<file path="src/rtl/xs3_to_bin_seq.sv">
// ---------------------------------------------------------------------------
// xs3_to_bin_seq
// Serial excess-3 to binary decoder. XS-3 digits arrive most-significant first
// over a valid/ready handshake. They are accumulated into a binary value. The
// value is presented with an error flag over a second valid/ready handshake.
//
// Optional feature:
//   XS3_LEGACY_ZERO_EN - when defined, code 0000 decodes as decimal 0 without
//                        error. This supports encoders that blank a leading
//                        digit. When undefined, 0000 is an illegal code.
//
// Ports:
//   clk        rising-edge clock
//   rst_n      asynchronous active-low reset
//   in_valid   in_digit/in_last valid
//   in_ready   decoder can accept a digit (state==ACC, low during reset)
//   in_digit   XS-3 coded digit, 0011..1100 legal
//   in_last    final digit of the current number
//   out_valid  result available (state==HOLD)
//   out_ready  consumer accepts result
//   out_bin    decoded binary value (0 when out_err)
//   out_err    illegal code or digit-count overflow in this number
// ---------------------------------------------------------------------------
module xs3_to_bin_seq #(
  parameter int unsigned NDIG  = 3,
  parameter int unsigned OUT_W = 10
) (
  input  logic             clk,
  input  logic             rst_n,
  input  logic             in_valid,
  output logic             in_ready,
  input  logic [3:0]       in_digit,
  input  logic             in_last,
  output logic             out_valid,
  input  logic             out_ready,
  output logic [OUT_W-1:0] out_bin,
  output logic             out_err
);

  localparam int unsigned CNT_W = $clog2(NDIG + 1);
  localparam int unsigned MUL_W = OUT_W + 4;

  localparam logic [0:0] ST_ACC  = 1'b0;
  localparam logic [0:0] ST_HOLD = 1'b1;

  logic [0:0]       state_q, state_d;
  logic [OUT_W-1:0] acc_q;
  logic [CNT_W-1:0] cnt_q;
  logic             err_q;
  logic [OUT_W-1:0] out_bin_q;
  logic             out_err_q;

  logic             accept;
  logic             handshake;
  logic             code_legal;
  logic             zero_code;
  logic             ovf;
  logic [3:0]       digit_val;
  logic [OUT_W-1:0] acc_upd;
  logic [CNT_W-1:0] cnt_upd;
  logic             err_upd;

  // Ready is gated by rst_n so it stays low while reset is asserted.
  assign in_ready  = rst_n & (state_q == ST_ACC);
  assign out_valid = (state_q == ST_HOLD);
  assign out_bin   = out_bin_q;
  assign out_err   = out_err_q;

  assign accept    = in_valid & in_ready;
  assign handshake = out_valid & out_ready;

  // Digit decode and accumulator update for the digit currently offered.
  always_comb begin
    code_legal = (in_digit >= 4'd3) && (in_digit <= 4'd12);
`ifdef XS3_LEGACY_ZERO_EN
    zero_code  = (in_digit == 4'd0);
`else
    zero_code  = 1'b0;
`endif
    // Illegal codes and the legacy zero both contribute 0.
    digit_val  = code_legal ? (in_digit - 4'd3) : 4'd0;
    ovf        = (cnt_q == CNT_W'(NDIG));
    // An overflowing digit leaves acc alone. cnt saturates so it cannot wrap.
    acc_upd    = ovf ? acc_q
                     : OUT_W'(MUL_W'(acc_q) * MUL_W'(10) + MUL_W'(digit_val));
    cnt_upd    = ovf ? cnt_q : (cnt_q + CNT_W'(1));
    err_upd    = err_q | ~(code_legal | zero_code) | ovf;
  end

  // State register.
  always_ff @(posedge clk or negedge rst_n) begin
    if (!rst_n) state_q <= ST_ACC;
    else        state_q <= state_d;
  end

  // Next-state logic.
  always_comb begin
    state_d = state_q;
    case (state_q)
      ST_ACC:  if (accept && in_last) state_d = ST_HOLD;
      ST_HOLD: if (out_ready)         state_d = ST_ACC;
      default:                        state_d = ST_ACC;
    endcase
  end

  // Accumulator, sticky error and result registers.
  always_ff @(posedge clk or negedge rst_n) begin
    if (!rst_n) begin
      acc_q     <= '0;
      cnt_q     <= '0;
      err_q     <= 1'b0;
      out_bin_q <= '0;
      out_err_q <= 1'b0;
    end else if (accept) begin
      acc_q <= acc_upd;
      cnt_q <= cnt_upd;
      err_q <= err_upd;
      if (in_last) begin
        out_bin_q <= err_upd ? '0 : acc_upd;
        out_err_q <= err_upd;
      end
    end else if (handshake) begin
      acc_q <= '0;
      cnt_q <= '0;
      err_q <= 1'b0;
    end
  end

endmodule

</file>
<file path="config.mk">
export PLATFORM = ihp-sg13g2
export DESIGN_NAME = xs3_to_bin_seq
export DESIGN_NICKNAME = d
export VERILOG_FILES = /design/src/rtl/xs3_to_bin_seq.sv
export SDC_FILE = /design/constraint.sdc
export NUM_CORES = 1
export LEC_CHECK = 0
export ABC_CLOCK_PERIOD_IN_PS = 4550
export BUFFER_PORTS_ARGS = -buffer_cell sg13g2_buf_2
export CAP_MARGIN = 20
export CORE_MARGIN = 20
export CORE_UTILIZATION = 46
export CTS_BUF_LIST = sg13g2_buf_8
export DETAILED_ROUTE_END_ITERATION = 16
export MAX_ROUTING_LAYER = Metal4
export PLACE_DENSITY = 0.67
export SLEW_MARGIN = 20
export SYNTH_ARGS = -nofsm -noshare
export SYNTH_HDL_FRONTEND = slang
export SYNTH_SLANG_ARGS = --single-unit
export TNS_END_PERCENT = 20
</file>
<file path="constraint.sdc">
create_clock -name clk -period 4.55 [get_ports clk]
set_clock_uncertainty 0.2 [all_clocks]
set_input_delay 0.2275 -clock clk [delete_from_list [all_inputs] [get_ports clk]]
set_output_delay 0.2275 -clock clk [all_outputs]
set_load 0.01 [all_outputs]
</file>
<file path="ihp-sg13g2_excerpts/config.mk">
# From ihp-sg13g2/config.mk (excerpt)
# A value set with ?= is a default, which the design's own settings replace.
export DONT_USE_CELLS += \
sg13g2_lgcp_1 \
sg13g2_sighold \
sg13g2_slgcp_1 \
sg13g2_dfrbp_2
export IO_PLACER_V ?= Metal2
export IO_PLACER_H ?= Metal3
export MIN_ROUTING_LAYER    ?= Metal2
export MAX_ROUTING_LAYER    ?= Metal5
</file>
<file path="ihp-sg13g2_excerpts/tech.lef">
# From ihp-sg13g2/lef/sg13g2_tech.lef (excerpt)
LAYER Metal1
  TYPE ROUTING ;
  DIRECTION HORIZONTAL ;
  PITCH 0.42 ;
  WIDTH 0.16 ;
END Metal1
LAYER Metal2
  TYPE ROUTING ;
  DIRECTION VERTICAL ;
  PITCH 0.48 ;
  WIDTH 0.20 ;
END Metal2
LAYER Metal3
  TYPE ROUTING ;
  DIRECTION HORIZONTAL ;
  PITCH 0.42 ;
  WIDTH 0.20 ;
END Metal3
LAYER Metal4
  TYPE ROUTING ;
  DIRECTION VERTICAL ;
  PITCH 0.48 ;
  WIDTH 0.20 ;
END Metal4
LAYER Metal5
  TYPE ROUTING ;
  DIRECTION HORIZONTAL ;
  PITCH 0.42 ;
  WIDTH 0.20 ;
END Metal5
# From ihp-sg13g2/lef/sg13g2_stdcell.lef (excerpt)
SITE CoreSite
  CLASS CORE ;
  SIZE 0.48 BY 3.78 ;
END CoreSite
</file>
<file path="ihp-sg13g2_excerpts/setRC.tcl">
# From ihp-sg13g2/setRC.tcl (excerpt)
# Resistance in kohm and capacitance in pF, per um of wire. Final timing uses extracted values instead.
set_layer_rc -layer Metal2 -resistance 2.53519E-03 -capacitance 1.69121E-04
set_layer_rc -layer Metal3 -resistance 1.54329E-03 -capacitance 1.82832E-04
set_layer_rc -layer Metal4 -resistance 6.31424E-04 -capacitance 1.66454E-04
set_layer_rc -layer Metal5 -resistance 6.84051E-04 -capacitance 8.57431E-05
set_wire_rc -signal -resistance 2.07259E-03 -capacitance 1.73072E-04
set_wire_rc -clock -resistance 2.48603E-03 -capacitance 1.44812E-04
</file>
<file path="ihp-sg13g2_excerpts/cells.lib">
/* An excerpt, not the whole library; the values are those that the flow read. It holds, for a
   selection of cell families, the type with the most instances after synthesis of the first run. It
   also covers part of the worst setup path after layout of the first run. Delay tables are given
   for some arcs of that path, cut to the rows and columns near its slews and loads. Of an arc's
   conditions, only those that set its delay on the path are kept. Further tables are examples, with
   their first few index points only. Everything else is left out. */
/* ihp-sg13g2/lib/sg13g2_stdcell_typ_1p20V_25C.lib */
library (sg13g2_stdcell_typ_1p20V_25C) {
  delay_model : table_lookup;
  capacitive_load_unit (1,pf);
  leakage_power_unit : "1pW";
  time_unit : "1ns";
  voltage_unit : "1V";
  input_threshold_pct_fall : 50;
  input_threshold_pct_rise : 50;
  nom_temperature : 25;
  nom_voltage : 1.2;
  output_threshold_pct_fall : 50;
  output_threshold_pct_rise : 50;
  slew_lower_threshold_pct_fall : 20;
  slew_lower_threshold_pct_rise : 20;
  slew_upper_threshold_pct_fall : 80;
  slew_upper_threshold_pct_rise : 80;
  operating_conditions (sg13g2_stdcell_typ_1p20V_25C) {
    process : 1;
    temperature : 25;
    voltage : 1.2;
  }
  lu_table_template (TIMING_DELAY_7x7ds1) {
    variable_1 : input_net_transition;
    variable_2 : total_output_net_capacitance;
  }
  power_lut_template (passive_POWER_7x1ds1) {
    variable_1 : input_transition_time;
  }
  cell (sg13g2_a221oi_1) {
    area : 14.5152;
    pin (Y) {
      direction : "output";
      function : "!((A1*A2)+(B1*B2)+C1)";
      timing () {
        related_pin : "B1";
        timing_sense : negative_unate;
        timing_type : combinational;
        when : "(A1 * !A2 * B2 * !C1)";
        cell_rise (TIMING_DELAY_7x7ds1) {
          index_1 ("0.0186, 0.0966");
          index_2 ("0.001, 0.0234, 0.039");
          values ( \
            "0.0954356, 0.296232, 0.433787", \
            "0.122105, 0.32595, 0.464102" \
          );
        }
      }
    }
    pin (A1) {
      direction : "input";
      capacitance : 0.00296655;
    }
    pin (A2) {
      direction : "input";
      capacitance : 0.00300247;
    }
    pin (B1) {
      direction : "input";
      capacitance : 0.00292453;
    }
    pin (B2) {
      direction : "input";
      capacitance : 0.00302059;
    }
    pin (C1) {
      direction : "input";
      capacitance : 0.0028559;
    }
  }
  cell (sg13g2_buf_1) {
    area : 7.2576;
    pin (X) {
      direction : "output";
      function : "A";
      timing () {
        related_pin : "A";
        timing_sense : positive_unate;
        timing_type : combinational;
        cell_rise (TIMING_DELAY_7x7ds1) {
          index_1 ("0.0186, 0.0966");
          index_2 ("0.0234, 0.039, 0.0648");
          values ( \
            "0.115315, 0.158891, 0.230819", \
            "0.149228, 0.192875, 0.26469" \
          );
        }
      }
    }
    pin (A) {
      direction : "input";
      capacitance : 0.00226339;
    }
  }
  cell (sg13g2_dfrbpq_1) {
    area : 48.9888;
    cell_leakage_power : 510.516;
    pin (Q) {
      direction : "output";
      function : "IQ";
      timing () {
        related_pin : "CLK";
        timing_sense : non_unate;
        timing_type : rising_edge;
        cell_rise (TIMING_DELAY_7x7ds1) {
          index_1 ("0.0186, 0.0966, 0.174");
          index_2 ("0.001, 0.0234, 0.039");
          values ( \
            "0.156312, 0.221556, 0.264872", \
            "0.193883, 0.259702, 0.303134", \
            "0.219552, 0.28525, 0.328671" \
          );
        }
      }
    }
    pin (CLK) {
      direction : "input";
      capacitance : 0.00276968;
      internal_power () {
        rise_power (passive_POWER_7x1ds1) {
          index_1 ("0.0186, 0.0966, 0.174");
          values ( \
            "0.0110468, 0.0106605, 0.0106869" \
          );
        }
      }
    }
    pin (D) {
      direction : "input";
      capacitance : 0.00141962;
    }
    pin (RESET_B) {
      direction : "input";
      capacitance : 0.00508666;
    }
    ff (IQ,IQN) {
      clear : "RESET_B'";
      clocked_on : "CLK";
      next_state : "D";
    }
  }
  cell (sg13g2_nand2_1) {
    area : 7.2576;
    cell_leakage_power : 81.2456;
    pin (Y) {
      direction : "output";
      function : "!(A*B)";
    }
    pin (A) {
      direction : "input";
      capacitance : 0.00288593;
    }
    pin (B) {
      direction : "input";
      capacitance : 0.00297812;
    }
  }
  cell (sg13g2_o21ai_1) {
    area : 9.072;
    cell_leakage_power : 126.64;
    pin (Y) {
      direction : "output";
      function : "!((A1+A2)*B1)";
      timing () {
        related_pin : "A1";
        timing_sense : negative_unate;
        timing_type : combinational;
        cell_fall (TIMING_DELAY_7x7ds1) {
          index_1 ("0.0186, 0.0966, 0.174, 0.3294");
          index_2 ("0.001, 0.0234");
          values ( \
            "0.0463427, 0.141384", \
            "0.0732122, 0.176555", \
            "0.089886, 0.206298", \
            "0.11147, 0.254549" \
          );
        }
      }
    }
    pin (A1) {
      direction : "input";
      capacitance : 0.00337155;
    }
    pin (A2) {
      direction : "input";
      capacitance : 0.0033406;
    }
    pin (B1) {
      direction : "input";
      capacitance : 0.00320963;
    }
  }
  cell (sg13g2_xor2_1) {
    area : 14.5152;
    pin (X) {
      direction : "output";
      function : "(A^B)";
      timing () {
        related_pin : "B";
        timing_sense : positive_unate;
        timing_type : combinational;
        when : "!A";
        cell_fall (TIMING_DELAY_7x7ds1) {
          index_1 ("0.0186, 0.0966");
          index_2 ("0.001, 0.0234");
          values ( \
            "0.0809645, 0.141876", \
            "0.112178, 0.174534" \
          );
        }
      }
    }
    pin (A) {
      direction : "input";
      capacitance : 0.00574527;
    }
    pin (B) {
      direction : "input";
      capacitance : 0.00513561;
    }
  }
}
</file>
== Yosys cells after proc, flatten, opt, wreduce, memory -nomap -nowiden ==
Index checks and enable logic that the tools add are counted.
Storage, ports and cells
  bits in registers: 25
  input port bits: 9
  output and inout bits: 13
  logic and storage cells: 39
Cells by class
  $add $sub $neg: 3
  multiply operators: 1
  magnitude comparators: 2
  eq/ne operators: 2
  mux-type cells: 13
  bitwise operators: 7
  reductions and logical operators: 5
Operator list (count)
  10-bit two-way mux: 4
  10-bit by 4-bit adder with 10-bit output: 1
  10-bit by 3-bit multiplier with 9-bit output, second input constant: 1
  2-bit two-way mux: 3
  4-bit by 2-bit greater-or-equal comparator with 1-bit output, second input constant: 1
  4-bit <= comparator, second input constant: 1
  1-bit two-way mux: 4
  4-bit two-way mux: 1
  2-bit AND reduction: 2
  4-bit by 2-bit subtractor with 4-bit output, second input constant: 1
  1-bit bitwise AND: 3
  2-bit by 1-bit adder with 2-bit output, second input constant: 1
  2-bit == test, second input constant: 1
  1-bit logical AND: 2
  2-bit != test, second input constant: 1
  1-bit inverter: 2
  1-bit OR: 2
  1-bit one-hot mux with 2 select lines: 1
  2-bit nonzero test: 1

== Depth between registers and ports, before layout ==
Gate-level depths: netlist of the first run.
  word-level depth: 6
  gate-level depth with buffers: 9
  depth with buffers taken out: 7

== Worst setup path before layout of the first run ==
No wires, ideal clock.
  kind: register -> register
  start: register acc_q[1]
  end: register out_bin_q[9], in the netlist out_bin[9]
  setup time: 0.131 ns
  arrival time: 1.141 ns
  data required time: 4.219 ns
  setup slack: 3.078 ns
  stages on the path, launching flop included: 9
  buffers on the path: 1
  clock period less this slack: 1.472 ns
  path through: dfrbpq_1 > buf_8 > o21ai_1 > a221oi_1 > or3_1 > a221oi_1 > nand3_1 > xnor2_1 > o21ai_1
On the way
  cells in the longest elaborated chain, start to end: 4
Ends and longest elaborated chain
  start: declaration: line 47  | logic [OUT_W-1:0] acc_q;
  start signal: assignment: line 115  | acc_q <= acc_upd;
  10-bit by 3-bit multiplier with 9-bit output: line 85  | : OUT_W'(MUL_W'(acc_q) * MUL_W'(10) + MUL_W'(digit_val));
  10-bit by 4-bit adder with 10-bit output: line 85
  10-bit two-way mux: line 84  | acc_upd = ovf ? acc_q
  10-bit two-way mux: line 119  | out_bin_q <= err_upd ? '0 : acc_upd;
  end signal: assignment: line 119
  end: declaration: line 50  | logic [OUT_W-1:0] out_bin_q;
No other way between the ends.
A chain may end at the register's enable or synchronous reset.

== Final worst setup path of the first run ==
  start: register acc_q[1]
  end: register out_bin_q[8], in the netlist out_bin[8]
Same word-level chain as after synthesis.

== Use of the excerpt's cells after synthesis of the first run ==
Cells by type
  o21ai_1: count 31, area of all instances 281.2 µm²
  nand2_1: count 31, area of all instances 225.0 µm²
  dfrbpq_1: count 24, area of all instances 1175.7 µm²
  buf_1: count 8, area of all instances 58.1 µm²
  xor2_1: count 5, area of all instances 72.6 µm²
  a221oi_1: count 4, area of all instances 58.1 µm²
  other types (20): count 107, area of all instances 1095.7 µm²
  total: count 210, area of all instances 2966.4 µm²

== Worst setup path after layout of the first run, arc by arc ==
Extracted parasitics: loads include the wires, and delays are computed at the effective capacitance, not at the whole load.
Launch
  kind: register -> register
  launch clock arrival: 0.1402 ns
Arc by arc
  dfrbpq_1: pins CLK->Q, edge in and out rise->rise, input wire delay 0.0000 ns, input slew 0.0277 ns, fanout 5, load capacitance 0.0219 pF, cell delay 0.2214 ns, output arrival 0.3616 ns
  buf_1: pins A->X, edge in and out rise->rise, input wire delay 0.0002 ns, input slew 0.0958 ns, fanout 7, load capacitance 0.0280 pF, cell delay 0.1616 ns, output arrival 0.5233 ns
  o21ai_1: pins A1->Y, edge in and out rise->fall, input wire delay 0.0002 ns, input slew 0.1202 ns, fanout 2, load capacitance 0.0093 pF, cell delay 0.1180 ns, output arrival 0.6416 ns
  a221oi_1: pins B1->Y, edge in and out fall->rise, input wire delay 0.0001 ns, input slew 0.0821 ns, fanout 2, load capacitance 0.0082 pF, cell delay 0.1827 ns, output arrival 0.8244 ns
  o21ai_1: pins A2->Y, edge in and out rise->fall, input wire delay 0.0001 ns, input slew 0.1679 ns, fanout 2, load capacitance 0.0078 pF, cell delay 0.1111 ns, output arrival 0.9355 ns
  a221oi_1: pins A1->Y, edge in and out fall->rise, input wire delay 0.0001 ns, input slew 0.0706 ns, fanout 3, load capacitance 0.0173 pF, cell delay 0.2724 ns, output arrival 1.2080 ns
  nand2_1: pins A->Y, edge in and out rise->fall, input wire delay 0.0002 ns, input slew 0.2722 ns, fanout 1, load capacitance 0.0060 pF, cell delay 0.1121 ns, output arrival 1.3203 ns
  xor2_1: pins B->X, edge in and out fall->fall, input wire delay 0.0000 ns, input slew 0.0840 ns, fanout 2, load capacitance 0.0113 pF, cell delay 0.1357 ns, output arrival 1.4561 ns
  o21ai_1: pins A2->Y, edge in and out fall->rise, input wire delay 0.0002 ns, input slew 0.0908 ns, fanout 1, load capacitance 0.0036 pF, cell delay 0.1044 ns, output arrival 1.5606 ns
At the end point
  arrival time: 1.5607 ns
  data required time: 4.3518 ns
  setup slack: 2.7911 ns

==> results of run 1 <==
where the power goes:
| part | switching, mW | internal, mW |
|---|---|---|
| sequential | 0.0466 | 0.397 |
| clock | 0.0483 | 0.0809 |
| combinational | 0.184 | 0.138 |
cell type report:
type                       instances  area share
clock buffer                       5     0.03619
inverter                           9     0.01503
multi-input combinational        162      0.4894
sequential                        24      0.3608
timing repair buffer              39     0.09855
cells in the mapped netlist, types with 5 or more instances:
master / count / share of area
nand2_1: 31 / 0.076
o21ai_1: 31 / 0.095
dfrbpq_1: 24 / 0.40
nand3_1: 20 / 0.061
xnor2_1: 12 / 0.059
a21oi_1: 11 / 0.034
nor2_1: 11 / 0.027
inv_1: 9 / 0.017
buf_1: 8 / 0.020
nor2b_1: 7 / 0.021
a22oi_1: 5 / 0.018
xor2_1: 5 / 0.024
metal layers:
| metal | track usage | vias to the layer above | wire length (um) |
|---|---|---|---|
| Metal4 | 0 | 0 | 45 |
| Metal5 | - | - | 0 |
| Metal2 | 0.1338 | 645 | 2847 |
| Metal3 | 0.08388 | 8 | 2282 |
| Metal1 | - | 804 | - |
how the worst max path moves through the flow:
stage | from | endpoint | slack [ns] | depth (start not counted)
2_1_floorplan | acc_q[1] | out_bin[9] | 3.08 | 8
6_report | acc_q[1] | out_bin[8] | 2.79 | 8
3_5_place_dp | acc_q[1] | out_bin[8] | 2.85 | 8
4_1_cts | acc_q[1] | out_bin[8] | 2.83 | 8
3_3_place_gp | acc_q[1] | out_bin[9] | 2.88 | 8
5_1_grt | acc_q[1] | out_bin[8] | 2.61 | 8
worst max-delay path, stage by stage, from the launching register on:
cell	delay, ns
dfrbpq_1	0.22
buf_1	0.16
o21ai_1	0.12
a221oi_1	0.18
o21ai_1	0.11
a221oi_1	0.27
nand2_1	0.11
xor2_1	0.14
o21ai_1	0.10
cell families after synthesis:
group           share of synthesized area
compound gates                     0.1834
flops                              0.3964
xor+xnor                          0.08319
simple gates                       0.2465
buf+inv                           0.06606
mux                               0.02447
sequential cells by signal, indices dropped and copies added, names as in the netlist:
name,flops
out_err,1
acc_q,9
err_q,1
out_valid,1
cnt_q,2
out_bin,10
metrics by stage:
step / hold slack (ns) / setup WS [ns] / utilization / power, mW / area (um^2)
3_3_place_gp: 0.07289 / 2.881 / 0.5214 / 0.7685 / 3141
4_1_cts: 0.02216 / 2.831 / 0.5410 / 0.8989 / 3259
5_1_grt: 0.02931 / 2.606 / 0.5410 / 0.9543 / 3259
2_1_floorplan: 0.07667 / 3.078 / - / 0.6858 / 2967
6_report: 0.02745 / 2.791 / 0.5410 / 0.8949 / 3259
3_5_place_dp: 0.07676 / 2.846 / 0.5214 / 0.7673 / 3141
==> flow_metrics.tcl, run 1 <==
set metrics [dict create \
    status "complete, no violations" \
    drive_gt1_frac 0.1088 \
    rsz0062_at_grt "false" \
    vias 1457 \
    multi_input_area_um2 1595 \
    cts_inserted_buffers 5 \
    io_pins 22 \
    end_kind "register" \
    postSynthAreaPerCell_um2 14.13 \
    placementRows 20 \
    antenna_cells 0 \
    netlist_area_um2 2967 \
    drc_errors 0 \
    chipHeight_um 120.3 \
    clockBufferDepth 2 \
    overflow 0 \
    regArea_um2 1176 \
    vdd_drop_max_v 0.001873 \
    start_util 0.4925 \
    arrival_ns 1.56 \
    critical_path.startpoint_type "register" \
    yosysUniqueCellTypes 26 \
    drt-initial-drc-count 75 \
    r2r-end "out_bin[8]" \
    wirelength_um 5175 \
    postCtsHoldBufs 0 \
    cts_tree "done" \
    cts_sinks 24 \
    whs_path_depth 2 \
    gp_congestion 0.6047 \
    grt_pass1_wl_um 8596 \
    ys.flop_type "dfrbpq_1" \
    grt_pass1_vias 1488 \
    ys_seq_area_frac 0.3964 \
    tightestPinTransition_ns 0.2722 \
    r2r-start "acc_q[1]" \
    worstHoldEndpoint "out_valid" \
    required_ns 4.35 \
    cap_violations 0 \
    drv_fanout 0 \
    stdcell_count 239 \
    nFillCells 353 \
    min_period_ns 1.759 \
    area_growth_pct 9.847 \
    synth_fp_nets 219 \
    finalSetupViolations 0 \
    root_buffer "buf_8" \
    grt_usage 0.07369 \
    nets 250 \
    fin_crit_sh 0.3866 \
    fp.dieW_um 120.3 \
    hp-start "out_ready" \
    critical_path_class "register to register" \
    powerDensity_nw_per_um2 274.6 \
    wl_per_cell_um 21.65 \
    synthCells 210 \
    max_slew_margin 0.8914 \
    htree_levels 2 \
    cts_setup_buffers 0 \
    max_clock_freq_mhz 568.5 \
    setup_tns_ns 0 \
    cts_resized 0 \
    tap_cells 0 \
    via_per_inst 6.096 \
    clk_latency_ns 0.14 \
    leakage_nw 186.6 \
    dp_hpwl_um 4142 \
    port-buffer-count 21 \
    ys_ff_latch 24 \
    synth_warnings 1 \
    dr.pass1.iters 4 \
    core_area_um2 6024 \
    cts.clk_slew.worst_paths_ns 0.03 \
    dpl.cell_count 234 \
    ant_nets 0 \
    r2r_slack_ns 2.79 \
    antenna_found_initial 0 \
    hold_path.class "input pin to register" \
    slew_viol_final 0 \
    hold_viol 0 \
    reg2reg_depth 8 \
    grt_max_degree 9 \
    die_area_um2 14470 \
    cp_max_fo 7 \
    final_cell_mix "o21ai_1 (31), nand2_1 (31), dfrbpq_1 (24)" \
]
(Power assumes the default switching activity.)
==> inputs of run 2 (changes only) <==
ABC_CLOCK_PERIOD_IN_PS = 1600   (was 4550)
PLACE_DENSITY = 0.7   (was 0.67)
clock period = 1.6 ns   (was 4.55 ns; I/O delays follow)
==> run 2 against run 1 <==
Net effect: clock-buffer cell count did not move; first-iteration DRC count rose by 45%; largest cell class unchanged; power rose to 3.0 times the previous value; cell area rose by 7.2%; critical path depth rose by 1; sequential power rose to 2.9 times the previous value; via count rose by 10%; routed wire length rose by 6.9%; critical path type unchanged.
==> flow_metrics.tcl, run 2 (synthesis results as in run 1) <==
set metrics [dict create \
    final_cell_mix "buf_1 (32), o21ai_1 (31), nand2_1 (30)" \
    drt-initial-drc-count 109 \
    cp_max_fo 4 \
    grt_max_degree 9 \
    wl_metal3_um 2384 \
    arrival_ns 1.35 \
    area_growth_pct 17.74 \
    antenna_found_initial 0 \
    nets 272 \
    placementRows 20 \
    setup_ws_ns 0.06370 \
    wirelength_um 5532 \
    cts_inserted_buffers 5 \
    fp.dieW_um 120.3 \
    hold_viol 0 \
    status "complete, no violations" \
    regArea_um2 1183 \
    drive_gt1_frac 0.1494 \
    power_mw 2.653 \
    grt_pass1_vias 1569 \
    tightestPinTransition_ns 0.2638 \
    critical_path.startpoint_type "register" \
    tap_cells 0 \
    cpMaxStageDelayCell "dfrbpq_2" \
    dr.pass1.iters 4 \
    grt_pass1_wl_um 8985 \
    finalSetupViolations 0 \
    cp_cell_sequence "buf_1 > o21ai_1 > a22oi_1 > a21o_1 > buf_1 > o21ai_1 > nand2_2 > mux2_1 > nand4_1" \
    vias 1606 \
    cap_violations 0 \
    multi_input_area_um2 1609 \
    overflow 0 \
    stdcell_area_um2 3493 \
    die_area_um2 14470 \
    seq_power_share 0.477 \
    dp_hpwl_um 4388 \
    clk_latency_ns 0.14 \
    clockBufferDepth 2 \
    p_sw_mw 0.8316 \
    final_common_cell "buf_1" \
    gp_congestion 0.6194 \
    critical_path_class "register to register" \
    chipHeight_um 120.3 \
    cts_sinks 24 \
    powerDensity_nw_per_um2 759.6 \
    max_slew_margin 0.8948 \
    power.share.switching 0.3134 \
    metal4_wirelength_um 202 \
    min_period_ns 1.536 \
    end_kind "register" \
    ant_nets 0 \
    htree_levels 2 \
    rsz0062_at_grt "true" \
    max_clock_freq_mhz 650.9 \
    cts.clk_slew.worst_paths_ns 0.03 \
    drc_errors 0 \
    vdd_drop_max_v 0.006691 \
    wl_per_cell_um 21.20 \
    via_per_inst 6.153 \
    io_pins 22 \
    hold_path.class "input pin to register" \
    largest_reg_flops 10 \
    start_util 0.4925 \
    slew_viol_final 0 \
    root_buffer "buf_8" \
    grt_usage 0.07691 \
    top_layer "Metal4" \
    required_ns 1.42 \
    placed_cell_area_um2 3226 \
    antenna_cells 0 \
    pre_cts_ws_ns -0.02226 \
    metal2Wirelength_um 2945 \
    critPathMaxStageDelay_ns 0.19 \
    drv_fanout 0 \
    timing.critical_path.buf_inv 2 \
    nFillCells 357 \
    fin_crit_sh 0.9602 \
    cts_tree "done" \
    core_area_um2 6024 \
    p_clk_frac 0.139 \
    combPwrFrac 0.384 \
    intPower_mw 1.821 \
    leakage_nw 174.0 \
    cp_top_family "compound AO/OA/AOI/OAI gates" \
    port-buffer-count 21 \
]
[run 2: path summary, 6_finish.rpt]
check / from / endpoint / slack [ns] / depth (start not counted)
min in group asynchronous: rst_n / out_err / 0.11 / 2
hold / removal: in_digit[0] / acc_q[0] / 0.009 / 4
setup reg to reg: acc_q[0] / out_bin[5] / 0.06 / 9
max in group asynchronous: rst_n / out_bin[2] / 0.75 / 2
hold reg to reg: out_bin[8] / out_bin[8] / 0.08 / 2
setup / recovery: acc_q[0] / out_bin[5] / 0.06 / 9
[run 2: worst register-to-register path: stages (launching register included)]
cell	delay, ns
dfrbpq_2	0.19
buf_1	0.11
o21ai_1	0.08
a22oi_1	0.13
a21o_1	0.16
buf_1	0.09
o21ai_1	0.12
nand2_2	0.10
mux2_1	0.16
nand4_1	0.07
[run 2: layout make-up]
| class | count | area share |
|---|---|---|
| multi-input cells | 162 | 0.4608 |
| flip-flops and latches | 24 | 0.3387 |
| inverters | 9 | 0.01506 |
| repair buffers | 61 | 0.1517 |
| clock buffers | 5 | 0.03377 |
[run 2: timing repair]
item                                    in CTS  in global routing
setup buffers                                2                  5
hold buffers                                 4                  0
hold endpoints to repair                    10                  0
pin swaps                                    0                  7
endpoints found under the setup margin       2                  9
gates resized for setup                      0                 11
[run 2: stage by stage]
step	instances	hold slack, ns	util	TNS [ns]
floorplan	210	-0.04618	-	0
global placement	245	0.02249	0.5355	0
detailed placement	245	0.03655	0.5355	-0.03698
CTS	256	0.003378	0.5684	0
global route	261	0.02355	0.5798	-0.3451
finish	261	0.008608	0.5798	0
[run 2: per-layer routing]
| layer | vias to the layer above | GRT usage |
|---|---|---|
| Metal2 | 726 | 0.1432 |
| Metal3 | 35 | 0.08388 |
| Metal5 | - | - |
| Metal4 | 0 | 0.001338 |
| Metal1 | 845 | - |
[run 2: power by group through the flow]
stage | combinational, mW | sequential [mW] | clock (mW)
CTS | 0.978 | 1.26 | 0.377
global placement | 0.961 | 1.26 | 0
floorplan | 0.715 | 1.23 | 0
detailed placement | 0.965 | 1.27 | 0
global route | 1.13 | 1.29 | 0.398
finish | 1.02 | 1.27 | 0.369
==> inputs of run 3 (changes only) <==
CTS_CLUSTER_DIAMETER = 100   (was default)
GPL_TIMING_DRIVEN = 0   (was default)
==> run 3 against run 2 <==
Net effect: the flow now finishes with violations (negative setup slack); sequential cell count stayed put; global-route usage grew 0.87 points; die area is the same; register-to-register slack worse by 0.15 ns; critical endpoint is now out_bin[9]; largest cell class unchanged; highest routed layer unchanged.
==> flow_metrics.tcl, run 3 (synthesis results as in run 1) <==
set metrics [dict create \
    tightestPinTransition_ns 0.2475 \
    worstHoldEndpoint "acc_q[0]" \
    critPathMaxStageDelay_ns 0.21 \
    finalSetupViolations 3 \
    nets 280 \
    hold_viol 0 \
    whs_path_depth 4 \
    htree_levels 2 \
    grt_max_degree 9 \
    setup_tns_ns -0.1686 \
    gp_congestion 0.6193 \
    r2r-end "out_bin[9]" \
    dp_hpwl_um 4685 \
    violations "negative setup slack" \
    arrival_ns 1.49 \
    power_mw 2.771 \
    slew_viol_final 0 \
    drc_errors 0 \
    fin_crit_sh 1.053 \
    tap_cells 0 \
    placementRows 20 \
    leakage_nw 170.8 \
    reg2reg_depth 9 \
    grt_pass1_wl_um 9799 \
    cts_inserted_buffers 5 \
    final_cell_mix "buf_2 (32), o21ai_1 (31), buf_1 (29)" \
    start_util 0.4925 \
    cpMaxStageDelayCell "dfrbpq_2" \
    drt-initial-drc-count 89 \
    cts_tree "done" \
    wirelength_um 6303 \
    clockBufferDepth 2 \
    end_kind "register" \
    startpoint "acc_q[1]" \
    cp_max_fo 5 \
    chipHeight_um 120.3 \
    critical_path_class "register to register" \
    rsz0062_at_grt "true" \
    die_area_um2 14470 \
    port-buffer-count 20 \
    largest_reg_flops 10 \
    required_ns 1.41 \
    critical_path.startpoint_type "register" \
    hp-start "in_digit[1]" \
    hold_path.class "input pin to register" \
    drive_gt1_frac 0.1933 \
    drv_fanout 0 \
    grt_pass1_vias 1655 \
    root_buffer "buf_8" \
    min_period_ns 1.684 \
    powerDensity_nw_per_um2 766.8 \
    max_slew_margin 0.9013 \
    wl_per_cell_um 23.43 \
    antenna_found_initial 0 \
    grt_usage 0.08564 \
    cts.clk_slew.worst_paths_ns 0.03 \
    r2r-start "acc_q[1]" \
    antenna_cells 0 \
    dr.pass1.iters 4 \
    r2r_slack_ns -0.08 \
    overflow 0 \
    io_pins 22 \
    vdd_drop_max_v 0.007461 \
    cap_violations 0 \
    cts_sinks 24 \
    fp.dieW_um 120.3 \
    core_area_um2 6024 \
    vias 1636 \
    cp_cell_sequence "o21ai_1 > a221oi_1 > buf_1 > or3_1 > a221oi_1 > buf_2 > nand3_1 > xnor2_1 > o21ai_1" \
    status "complete, but fails checks" \
    clk_latency_ns 0.14 \
    max_clock_freq_mhz 593.7 \
    area_growth_pct 21.83 \
    final_common_cell "buf_2" \
    via_per_inst 6.082 \
    setup_ws_ns -0.08438 \
    ant_nets 0 \
]
## run 3: changes by cell type in the layout (fill, tap and decap cells not counted), moves of 2 or more
cell / previous run / this run
buf_8: 5 / 7
dfrbpq_2: 4 / 2
nand2_1: 30 / 28
buf_2: 24 / 32
nand2_2: 1 / 3
buf_1: 32 / 29
dfrbpq_1: 20 / 22
## run 3: routing by layer
| layer | global-route usage | wire, um |
|---|---|---|
| Metal5 | - | 0 |
| Metal4 | 0.001673 | 181 |
| Metal3 | 0.09543 | 2645 |
| Metal2 | 0.1566 | 3477 |
## run 3: what timing repair did
item / 4_1_cts / 5_1_grt
gates resized for setup: 14 / 12
endpoints found under the hold margin: 4 / 0
hold buffers: 4 / 0
setup buffers: 9 / 10
endpoints found under the setup margin: 17 / 11
pin swaps: 8 / 12
## run 3: stage by stage
step | setup WS [ns] | instance area (um^2) | hold slack, ns | cells | util
2_1_floorplan | 0.1278 | 2967 | -0.04618 | 210 | -
3_3_place_gp | -0.1392 | 3148 | 0.02565 | 230 | 0.5226
3_5_place_dp | -0.3282 | 3257 | 0.03352 | 245 | 0.5407
4_1_cts | -0.03652 | 3554 | 0.02741 | 263 | 0.5901
5_1_grt | -0.1979 | 3614 | 0.04285 | 269 | 0.6000
6_report | -0.08438 | 3614 | 0.03191 | 269 | 0.6000
## run 3: power by group
group	internal, mW	switching, mW
clock	0.230	0.143
combinational	0.525	0.627
sequential	1.13	0.115
## run 3: layout make-up
type	count	area (um^2)
Timing Repair Buffer	56	524.4
Clock buffer	5	117.9
Fill cell	343	2410
Sequential cell	24	1179
Multi-Input combinational cell	162	1622
Inverter	9	52.62
Buffer	13	117.9
## run 3: worst max-delay path by stage
stage,end,slack (ns)
final,out_bin[9],-0.08
after global routing,out_bin[9],-0.20
after CTS,out_bin[9],-0.04
after detailed placement,acc_q[1],-0.33
after global placement,out_bin[5],-0.14
after floorplan,out_bin[9],0.13
## run 3: critical path, delay by kind of cell (launching register included)
family	cells	cell delay [ns]
and+or+nand+nor	2	0.26
buffers and inverters	2	0.22
DFF	1	0.21
AOI/OAI and AO/OA	4	0.54
xor gates and xnor gates	1	0.13
